===== config.mk =====
export PLATFORM = asap7
export DESIGN_NAME = regfile_wport_arbiter
export DESIGN_NICKNAME = d
export VERILOG_FILES = /design/src/rtl/cpu_pkg.sv /design/src/rtl/reg_scoreboard.sv /design/src/rtl/regfile_wport_arbiter.sv
export SDC_FILE = /design/constraint.sdc
export NUM_CORES = 1
export LEC_CHECK = 0
export ABC_AREA = 1
export BUFFER_PORTS_ARGS = -buffer_cell BUFx2_ASAP7_75t_R
export CORE_MARGIN = 1
export CORE_UTILIZATION = 35
export CORNER = WC
export CTS_CLUSTER_SIZE = 40
export DETAILED_ROUTE_END_ITERATION = 6
export PLACE_DENSITY_LB_ADDON = 0.15
export SYNTH_ARGS = -nofsm -noshare
export SYNTH_HDL_FRONTEND = slang
export SYNTH_SLANG_ARGS = --single-unit

===== constraint.sdc =====
# times in ps, capacitances in fF
create_clock -name clk -period 383 [get_ports clk]
set_input_delay 19.15 -clock clk [delete_from_list [all_inputs] [get_ports clk]]
set_output_delay 19.15 -clock clk [all_outputs]
set_load 1 [all_outputs]

===== src/rtl/cpu_pkg.sv =====
// ----------------------------------------------------------------------------
// cpu_pkg
// Shared definitions for the register-file write path.
//   REG_ADDR_W : register address width (32 architectural registers)
//   DATA_W     : register data width
//   REG_ZERO   : hard-wired zero register, never tracked as pending
//   wsel_e     : which requester currently owns the register-file write port
// ----------------------------------------------------------------------------
package cpu_pkg;

   localparam int REG_ADDR_W = 5;
   localparam int DATA_W     = 32;
   localparam logic [REG_ADDR_W-1:0] REG_ZERO = 5'd0;

   typedef enum logic [1:0] {
      WSEL_NONE,
      WSEL_WB,
      WSEL_MD,
      WSEL_DBG
   } wsel_e;

endpackage


===== src/rtl/reg_scoreboard.sv =====
// ----------------------------------------------------------------------------
// reg_scoreboard
// One pending bit per register r1..r31, marking results still owed by the
// multiply/divide unit.
//   clk, reset    : clock, asynchronous active-high reset
//   set_en        : mul/div issue request (accepted only when issue_ok)
//   set_addr      : issue destination; also the issue_ok lookup address
//   clr_en        : mul/div result handshake this cycle
//   clr_addr      : register being written by that handshake
//   rs_addr       : decode source register 1 lookup
//   rt_addr       : decode source register 2 lookup
//   issue_ok      : set_addr has no outstanding mul/div write
//   hazard_stall  : a decode source register is pending
// ----------------------------------------------------------------------------
module reg_scoreboard
   import cpu_pkg::*;
(
   input  logic                  clk,
   input  logic                  reset,
   input  logic                  set_en,
   input  logic [REG_ADDR_W-1:0] set_addr,
   input  logic                  clr_en,
   input  logic [REG_ADDR_W-1:0] clr_addr,
   input  logic [REG_ADDR_W-1:0] rs_addr,
   input  logic [REG_ADDR_W-1:0] rt_addr,
   output logic                  issue_ok,
   output logic                  hazard_stall
);

   logic [31:1] pending_reg;
   logic [31:1] pending_next;
   logic [31:0] pending_vec;
   logic        set_fire;

   // r0 never has a pending bit; padding bit 0 with a constant zero lets
   // every lookup index the full 5-bit address directly.
   assign pending_vec = {pending_reg, 1'b0};

   // Lookups use the registered state only: a same-cycle clear does not
   // release an issue or a stall until the result sits in the register file.
   assign issue_ok     = (set_addr == REG_ZERO) || !pending_vec[set_addr];
   assign hazard_stall = ((rs_addr != REG_ZERO) && pending_vec[rs_addr]) ||
                         ((rt_addr != REG_ZERO) && pending_vec[rt_addr]);

   assign set_fire = set_en && issue_ok && (set_addr != REG_ZERO);

   // Set has priority over clear: a new issue landing on the same register
   // as a completing result leaves the newer op outstanding.
   genvar gi;
   generate
      for (gi = 1; gi < 32; gi++) begin : g_bit
         assign pending_next[gi] =
            (set_fire && (set_addr == REG_ADDR_W'(gi))) ? 1'b1 :
            (clr_en   && (clr_addr == REG_ADDR_W'(gi))) ? 1'b0 :
                                                          pending_reg[gi];
      end
   endgenerate

   always_ff @(posedge clk or posedge reset) begin
      if (reset) begin
         pending_reg <= '0;
      end else begin
         pending_reg <= pending_next;
      end
   end

endmodule


===== src/rtl/regfile_wport_arbiter.sv =====
// ----------------------------------------------------------------------------
// regfile_wport_arbiter
// Shares the single register-file write port between pipeline writeback,
// the multi-cycle mul/div unit and the debug loader, and tracks mul/div
// destinations so decode can stall on operands not yet written.
//   clk, reset                      : clock, asynchronous active-high reset
//   wb_en, wb_addr, wb_data         : writeback, top priority, no ready
//   md_valid, md_addr, md_data      : mul/div result request
//   md_ready                        : mul/div result accepted this cycle
//   dbg_valid, dbg_addr, dbg_data   : debug loader request
//   dbg_ready                       : debug write accepted this cycle
//   md_issue, md_issue_addr         : mul/div op issued with this destination
//   issue_ok                        : destination has no outstanding write
//   rs_addr, rt_addr                : decode source registers
//   hazard_stall                    : a source register is still owed
//   pipe_hold                       : pipeline must freeze WB this cycle
//   rf_we, rf_waddr, rf_wdata       : register-file write port
// ----------------------------------------------------------------------------
module regfile_wport_arbiter
   import cpu_pkg::*;
#(
   parameter int STARVE_MAX = 4
)
(
   input  logic                  clk,
   input  logic                  reset,
   input  logic                  wb_en,
   input  logic [REG_ADDR_W-1:0] wb_addr,
   input  logic [DATA_W-1:0]     wb_data,
   input  logic                  md_valid,
   input  logic [REG_ADDR_W-1:0] md_addr,
   input  logic [DATA_W-1:0]     md_data,
   output logic                  md_ready,
   input  logic                  dbg_valid,
   input  logic [REG_ADDR_W-1:0] dbg_addr,
   input  logic [DATA_W-1:0]     dbg_data,
   output logic                  dbg_ready,
   input  logic                  md_issue,
   input  logic [REG_ADDR_W-1:0] md_issue_addr,
   output logic                  issue_ok,
   input  logic [REG_ADDR_W-1:0] rs_addr,
   input  logic [REG_ADDR_W-1:0] rt_addr,
   output logic                  hazard_stall,
   output logic                  pipe_hold,
   output logic                  rf_we,
   output logic [REG_ADDR_W-1:0] rf_waddr,
   output logic [DATA_W-1:0]     rf_wdata
);

   localparam logic [3:0] STARVE_LIM = 4'(STARVE_MAX);

   wsel_e      wsel;
   logic       md_hs;
   logic [3:0] starve_cnt_reg;
   logic [3:0] starve_cnt_next;

   // Fixed-priority grant. Reset is folded in here so that every handshake
   // output drops the moment reset asserts, without waiting for a clock.
   always_comb begin
      wsel = WSEL_NONE;
      if (!reset) begin
         if (wb_en) begin
            wsel = WSEL_WB;
         end else if (md_valid) begin
            wsel = WSEL_MD;
         end else if (dbg_valid) begin
            wsel = WSEL_DBG;
         end
      end
   end

   assign md_ready  = (wsel == WSEL_MD);
   assign dbg_ready = (wsel == WSEL_DBG);
   assign md_hs     = md_valid && md_ready;

   // Write-port mux; address/data are zeroed when nobody is granted.
   always_comb begin
      rf_we    = 1'b0;
      rf_waddr = REG_ZERO;
      rf_wdata = '0;
      case (wsel)
         WSEL_WB: begin
            rf_we    = 1'b1;
            rf_waddr = wb_addr;
            rf_wdata = wb_data;
         end
         WSEL_MD: begin
            rf_we    = 1'b1;
            rf_waddr = md_addr;
            rf_wdata = md_data;
         end
         WSEL_DBG: begin
            rf_we    = 1'b1;
            rf_waddr = dbg_addr;
            rf_wdata = dbg_data;
         end
         default: begin
            rf_we    = 1'b0;
         end
      endcase
   end

   // Counts consecutive cycles a mul/div result has waited. Once it reaches
   // the limit, pipe_hold forces WB off so mul/div is granted that cycle.
   always_comb begin
      starve_cnt_next = starve_cnt_reg;
      if (!md_valid || md_hs) begin
         starve_cnt_next = 4'd0;
      end else if (starve_cnt_reg < STARVE_LIM) begin
         starve_cnt_next = starve_cnt_reg + 4'd1;
      end
   end

   always_ff @(posedge clk or posedge reset) begin
      if (reset) begin
         starve_cnt_reg <= 4'd0;
      end else begin
         starve_cnt_reg <= starve_cnt_next;
      end
   end

   assign pipe_hold = !reset && md_valid && (starve_cnt_reg == STARVE_LIM);

   reg_scoreboard u_scoreboard (
      .clk          (clk),
      .reset        (reset),
      .set_en       (md_issue),
      .set_addr     (md_issue_addr),
      .clr_en       (md_hs),
      .clr_addr     (md_addr),
      .rs_addr      (rs_addr),
      .rt_addr      (rt_addr),
      .issue_ok     (issue_ok),
      .hazard_stall (hazard_stall)
   );

endmodule


==> flow_summary.yaml, run 1 <==
drt:
  wl_m3_um: 888
  postRouteWirelength_um: 1910
  drt_iter0_markers: 171
  drc: 0
  route.m4.wl_um: 258
  wl_per_cell_um: 2.18
  via_per_inst: 6.88
  routed-via-count: 6043
  dr.pass1.iters: 4
  m2Wirelength_um: 634
  drtAntennaViolNets: 0
status:
  status: "finished, violations left"
  violations: "negative setup slack"
sta:
  rsz0062_at_grt: "true"
  fin_crit_sh: 1.14
  fin_ws_ps: -55.3
  timing.fmax_ghz: 2.28
  skew_ps: 5.43
  period_needed_ps: 438
  maxSlewHeadroom: 0.227
  drv_slew: 0
  worst_pin_slew_ps: 247
  setup_viol: 33
  hold_viol_final: 0
die:
  core-area_um2: 162
  die_h_um: 14.8
  die_area_um2: 220
  num_io_pins: 175
  num_rows: 47
  start_util: 0.355
  fp.dieW_um: 14.8
synthesis:
  synth_top_area_frac: 0.230
  yosysMostFrequentCell: "AO21x1"
  syn_avg_cell_area_um2: 0.111
  netlist_instances: 518
  yosysSeqAreaShare: 0.230
  yosysTopAreaCell: "DFFASRHQNx1"
  synth_seq_cells: 35
  yosysWarnings: 1
  synth_flop_cell: "DFFASRHQNx1"
  synth.area.top_cells: "DFFASRHQNx1 (23%), OAI21x1 (14%), AO21x1 (14%), AO32x1 (7.3%), OR3x1 (6.1%)"
  synth_area_um2: 57.7
  synthTopCellsByCount: "AO21x1 (89), OAI21x1 (70), INVx1 (61)"
  synth.distinct_cells: 30
  async_reset_ff_frac: 1.00
power_and_ir_drop:
  vdd_drop_max_mv: 1.59
  power.density_mw_per_mm2: 4650
  leakagePower_uw: 0.843
placed_design:
  port_buffers: 174
  hpwl_um: 1610
  globalplace.congestion: 0.611
  dpl-instance-area_um2: 75.9
clock_tree:
  h-tree-depth: 2
  clkTransAtPathRegs_ps: 34
  clkLatencyLatePin_ps: 82
  ctsRootBufferMaster: "BUFx4"
  cts_buffers: 5
  clock-sinks: 35
  cts_max_path_buffers: 2
  cts_tree: "done"
cells_and_area:
  largest_reg_flops: 31
  design_area_um2: 79.6
  drive_gt1_frac: 0.397
  finalNetCount: 915
  diodes: 0
  fin_util: 0.490
  area_growth_pct: 38.1
worst_setup_path:
  rr_worst_depth: 10
  path_class: "flip-flop to output port"
  critPathLaunchType: "flip-flop"
  cp_data_required_time_ps: 364
  cp.arrival_ps: 419
  r2r_setup_slack_ps: -50
  crit_path_end_kind: "output port"
  r2r_end: "u_scoreboard.pending_reg[14]$_DFFE_PP0P_"
  crit_fanout: 3
  rr_startpoint: "u_scoreboard.pending_reg[1]$_DFFE_PP0P_"
global_route:
  grt_pass1_vias: 5663
  grt_overflow: 0
  grt_use_total: 0.104
  grt_pass1_wl_um: 2960
  grt_start_max_net_pins: 39
worst_hold_path:
  hold_depth: 4
  hp-class: "input pin to flip-flop"
  min_from: "md_addr[4]"
  min_to: "u_scoreboard.pending_reg[16]$_DFFE_PP0P_"
run:
  drv_cap: 0
==> critical path, cell delays in order, from the launching register on <==
cell and delay, ps:
DFFASRHQNx1 103, INVx2 33, BUFx2 36, NAND2x1 13, AO21x1 38, NAND3x1 22, NOR2x1 25, OR2x2 38
BUFx2 30
==> worst max path at each step <==
stage	slack, ps	depth (start not counted)	from	endpoint
floorplan	25	9	u_scoreboard.pending_reg[30]$_DFFE_PP0P_	u_scoreboard.pending_reg[11]$_DFFE_PP0P_
global placement	3	10	md_issue_addr[0]	u_scoreboard.pending_reg[7]$_DFFE_PP0P_
detailed placement	-4	10	md_issue_addr[0]	u_scoreboard.pending_reg[23]$_DFFE_PP0P_
CTS	-53	10	u_scoreboard.pending_reg[29]$_DFFE_PP0P_	hazard_stall
global route	-70	10	u_scoreboard.pending_reg[5]$_DFFE_PP0P_	hazard_stall
finish	-55	8	u_scoreboard.pending_reg[1]$_DFFE_PP0P_	issue_ok
==> report_power, final <==
part	total (uW)	switching, uW	internal [uW]
clock network	60.9	31.7	29.2
registers	103	10.2	92.2
logic	207	106	99.7
total	370	148	221
==> stage by stage <==
stage               setup TNS (ps)  hold slack [ps]  cells  power, uW  worst slack [ps]
global route                 -1922             8.65    878        384             -69.9
global placement                 0             73.9    842        288              2.68
finish                       -1515             8.55    878        370             -55.3
detailed placement           -46.3             74.7    842        289             -4.27
floorplan                        0             32.2    552        224              25.2
CTS                           -961             2.48    871        364             -53.1
==> what timing repair did <==
| item | in CTS | in global routing |
|---|---|---|
| setup buffers | 20 | 5 |
| resized for setup | 21 | 12 |
| gates cloned | 0 | 2 |
| hold buffers | 1 | 0 |
| setup endpoints to repair | 2 | 33 |
| pin swaps | 15 | 12 |
| endpoints found under the hold margin | 1 | 0 |
==> cell type report <==
cell class / instances / area, um2
clock buffer: 6 / 0.714
clock inverter: 2 / 0.175
fill: 970 / 82.8
inverter: 66 / 3.31
multi-input combinational: 380 / 38.0
sequential: 35 / 13.3
tap: 94 / 2.74
tie: 35 / 1.53
timing repair buffer: 260 / 19.9
==> kinds of logic after synthesis <==
kind of cell,after synthesis,synth area share
AOI/OAI and AO/OA,234,0.427
xor gates and xnor gates,1,0.00278
buffers and inverters,102,0.112
DFF,35,0.230
other,1,0.000759
and+or+nand+nor,145,0.227
==> placed cells by master, fill, tap and decap left out, drive strengths merged <==
cell type    n
AND2        11
AND3        10
AND5         1
AO21        89
AO221        1
AO32        36
AOI21       26
AOI22        2
BUF        266
DFFASRHQN   35
INV         68
NAND2       38
NAND3        2
NOR2        39
NOR3         1
OA21        10
OAI21       70
OR2          3
OR3         40
TIEHI       35
XOR2         1
==> metal layers <==
metal	vias to the layer above	GRT usage	part of all wire
M5	0	0.0471	0.068
M1	2311	-	-
M2	3134	0.217	0.33
M6	0	0	0
M4	117	0.0442	0.14
M7	-	0	0
M3	481	0.200	0.46
Note: power is estimated with default switching activity, not from simulation.
==> run 2: changes to the inputs <==
--- a/config.mk
+++ b/config.mk
@@ -12,7 +12,9 @@
 export CORNER = WC
 export CTS_CLUSTER_SIZE = 40
 export DETAILED_ROUTE_END_ITERATION = 6
+export GPL_TIMING_DRIVEN = 0
 export PLACE_DENSITY_LB_ADDON = 0.15
+export SLEW_MARGIN = 15
 export SYNTH_ARGS = -nofsm -noshare
 export SYNTH_HDL_FRONTEND = slang
 export SYNTH_SLANG_ARGS = --single-unit
==> run 2 against run 1 <==
The flow still finishes with violations (negative setup slack). Critical path depth rose by 2. Clock skew fell by 0.58 ps. Clock power is 2% lower. Die area unchanged. Largest cell class unchanged. Flip-flop and latch count unchanged. Sequential power about the same. Final cell count is 3.8% lower. Largest power group unchanged.
==> flow_summary.yaml, run 2 (same netlist as run 1, synthesis figures left out) <==
status:
  status: "finished, violations left"
  violations: "negative setup slack"
sta:
  setup_viol: 33
  timing.fmax_ghz: 2.30
  drv_slew: 0
  fin_crit_sh: 1.13
  maxSlewHeadroom: 0.261
  worst_pin_slew_ps: 236
  skew_ps: 4.85
  period_needed_ps: 435
  fin_ws_ps: -51.6
  hold_viol_final: 0
  rsz0062_at_grt: "true"
drt:
  via_per_inst: 7.02
  drc: 0
  routed-via-count: 5931
  wl_per_cell_um: 2.30
  postRouteWirelength_um: 1950
  drt_iter0_markers: 181
  drtAntennaViolNets: 0
  dr.pass1.iters: 6
worst_setup_path:
  path_class: "flip-flop to flip-flop"
  critPathLaunchType: "flip-flop"
  rr_worst_depth: 10
  crit_path_end_kind: "flip-flop"
  rr_startpoint: "u_scoreboard.pending_reg[7]$_DFFE_PP0P_"
  r2r_setup_slack_ps: -52
  r2r_end: "u_scoreboard.pending_reg[11]$_DFFE_PP0P_"
  cp_data_required_time_ps: 458
  crit_fanout: 10
  cp.arrival_ps: 510
worst_hold_path:
  hold_depth: 4
  hp-class: "input pin to flip-flop"
  min_to: "u_scoreboard.pending_reg[21]$_DFFE_PP0P_"
  min_from: "md_issue"
clock_tree:
  cts_buffers: 5
  cts_max_path_buffers: 2
  clkTransAtPathRegs_ps: 36
  clkLatencyLatePin_ps: 82
  cts_tree: "done"
  ctsRootBufferMaster: "BUFx4"
  clock-sinks: 35
  h-tree-depth: 2
die:
  core-area_um2: 162
  fp.dieW_um: 14.8
  start_util: 0.355
  num_io_pins: 175
  die_area_um2: 220
  die_h_um: 14.8
  num_rows: 47
power_and_ir_drop:
  leakagePower_uw: 0.799
  power.density_mw_per_mm2: 4460
  vdd_drop_max_mv: 1.68
  power.total_uw: 344
cells_and_area:
  fin_util: 0.475
  drive_gt1_frac: 0.378
  largest_reg_flops: 31
  fillers: 912
  diodes: 0
  area_growth_pct: 33.7
  most-common-layout-cells: "BUFx2 (211), AO21x1 (89), OAI21x1 (70), INVx1 (45), OR3x1 (40)"
  final_cells: 845
  final_common_cell: "BUFx2"
  finalNetCount: 882
placed_design:
  dp_cells: 813
  hpwl_um: 1590
  port_buffers: 167
  globalplace.congestion: 0.590
global_route:
  grt_overflow: 0
  grt_use_total: 0.105
  grt_pass1_vias: 5661
  grt_pass1_wl_um: 2980
  grt_start_max_net_pins: 36
run:
  drv_cap: 0
==> run 2: cell types whose count changed in the layout (fill, tap and decap cells not counted), moves of 2 or more <==
cell	before	now
BUFx12f	0	2
BUFx2	232	211
BUFx3	18	10
BUFx6f	9	3
INVx1	52	45
INVx2	10	16
==> run 2: layout make-up <==
class | instances | area, um2 | area share
tie | 35 | 1.53 | 0.0199
clock inverter | 2 | 0.190 | 0.00246
timing repair buffer | 191 | 14.1 | 0.182
buffer | 36 | 3.27 | 0.0424
clock buffer | 6 | 0.685 | 0.00889
inverter | 66 | 3.46 | 0.0448
multi-input combinational | 380 | 37.9 | 0.492
tap | 94 | 2.74 | 0.0355
sequential | 35 | 13.3 | 0.172
==> run 2: power by group <==
part,internal (uW),total [uW],switching (uW)
logic,79.3,179,99.0
registers,92.2,105,13.0
clock network,27.8,59.9,32.1
total,199,344,144
==> run 2: how the worst max path moves through the flow <==
stage | startpoint | end | slack, ps | depth (start not counted)
after CTS | u_scoreboard.pending_reg[7]$_DFFE_PP0P_ | issue_ok | -50 | 8
after floorplan | u_scoreboard.pending_reg[30]$_DFFE_PP0P_ | u_scoreboard.pending_reg[11]$_DFFE_PP0P_ | 25 | 9
after detailed placement | reset | rf_wdata[23] | -62 | 8
after global placement | reset | rf_wdata[23] | -62 | 8
final | u_scoreboard.pending_reg[7]$_DFFE_PP0P_ | u_scoreboard.pending_reg[11]$_DFFE_PP0P_ | -52 | 10
after global routing | u_scoreboard.pending_reg[1]$_DFFE_PP0P_ | hazard_stall | -67 | 9
==> run 2: layer usage <==
layer	wire length (um)	track usage	share of wire	vias to the layer above
M6	0	0	0	0
M3	897	0.203	0.46	486
M5	123	0.0427	0.063	0
M1	-	-	-	2245
M7	0	0	0	-
M2	650	0.218	0.33	3097
M4	275	0.0506	0.14	103
==> run 2: metrics by stage <==
stage | hold slack (ps) | instance area [um2] | worst slack [ps] | TNS (ps)
after floorplan | 32.2 | 59.2 | 25.2 | 0
after global placement | 63.5 | 74.1 | -62.1 | -1987
after detailed placement | 63.6 | 74.1 | -62.4 | -1892
after CTS | 0.554 | 77.0 | -49.6 | -1354
after global routing | 2.51 | 77.1 | -67.0 | -1987
final | 2.65 | 77.1 | -51.6 | -1517
==> run 2: critical path, cell delays in order (launching register included) <==
cell and delay, ps:
DFFASRHQNx1 121, INVx2 27, NAND2x1 20, AOI21x1 22
OAI21x1 20, NAND3x1 30, NOR2x1 25, BUFx3 31
OAI21x1 52, BUFx6f 56, OAI21x1 20
==> run 2: repair_timing <==
action | 4_1_cts | 5_1_grt
endpoints found under the hold margin | 40 | 0
endpoints found under the setup margin | 68 | 33
gates resized for setup | 18 | 6
pin swaps | 15 | 20
gates cloned | 1 | 1
hold buffers | 4 | 0
setup buffers | 18 | 0
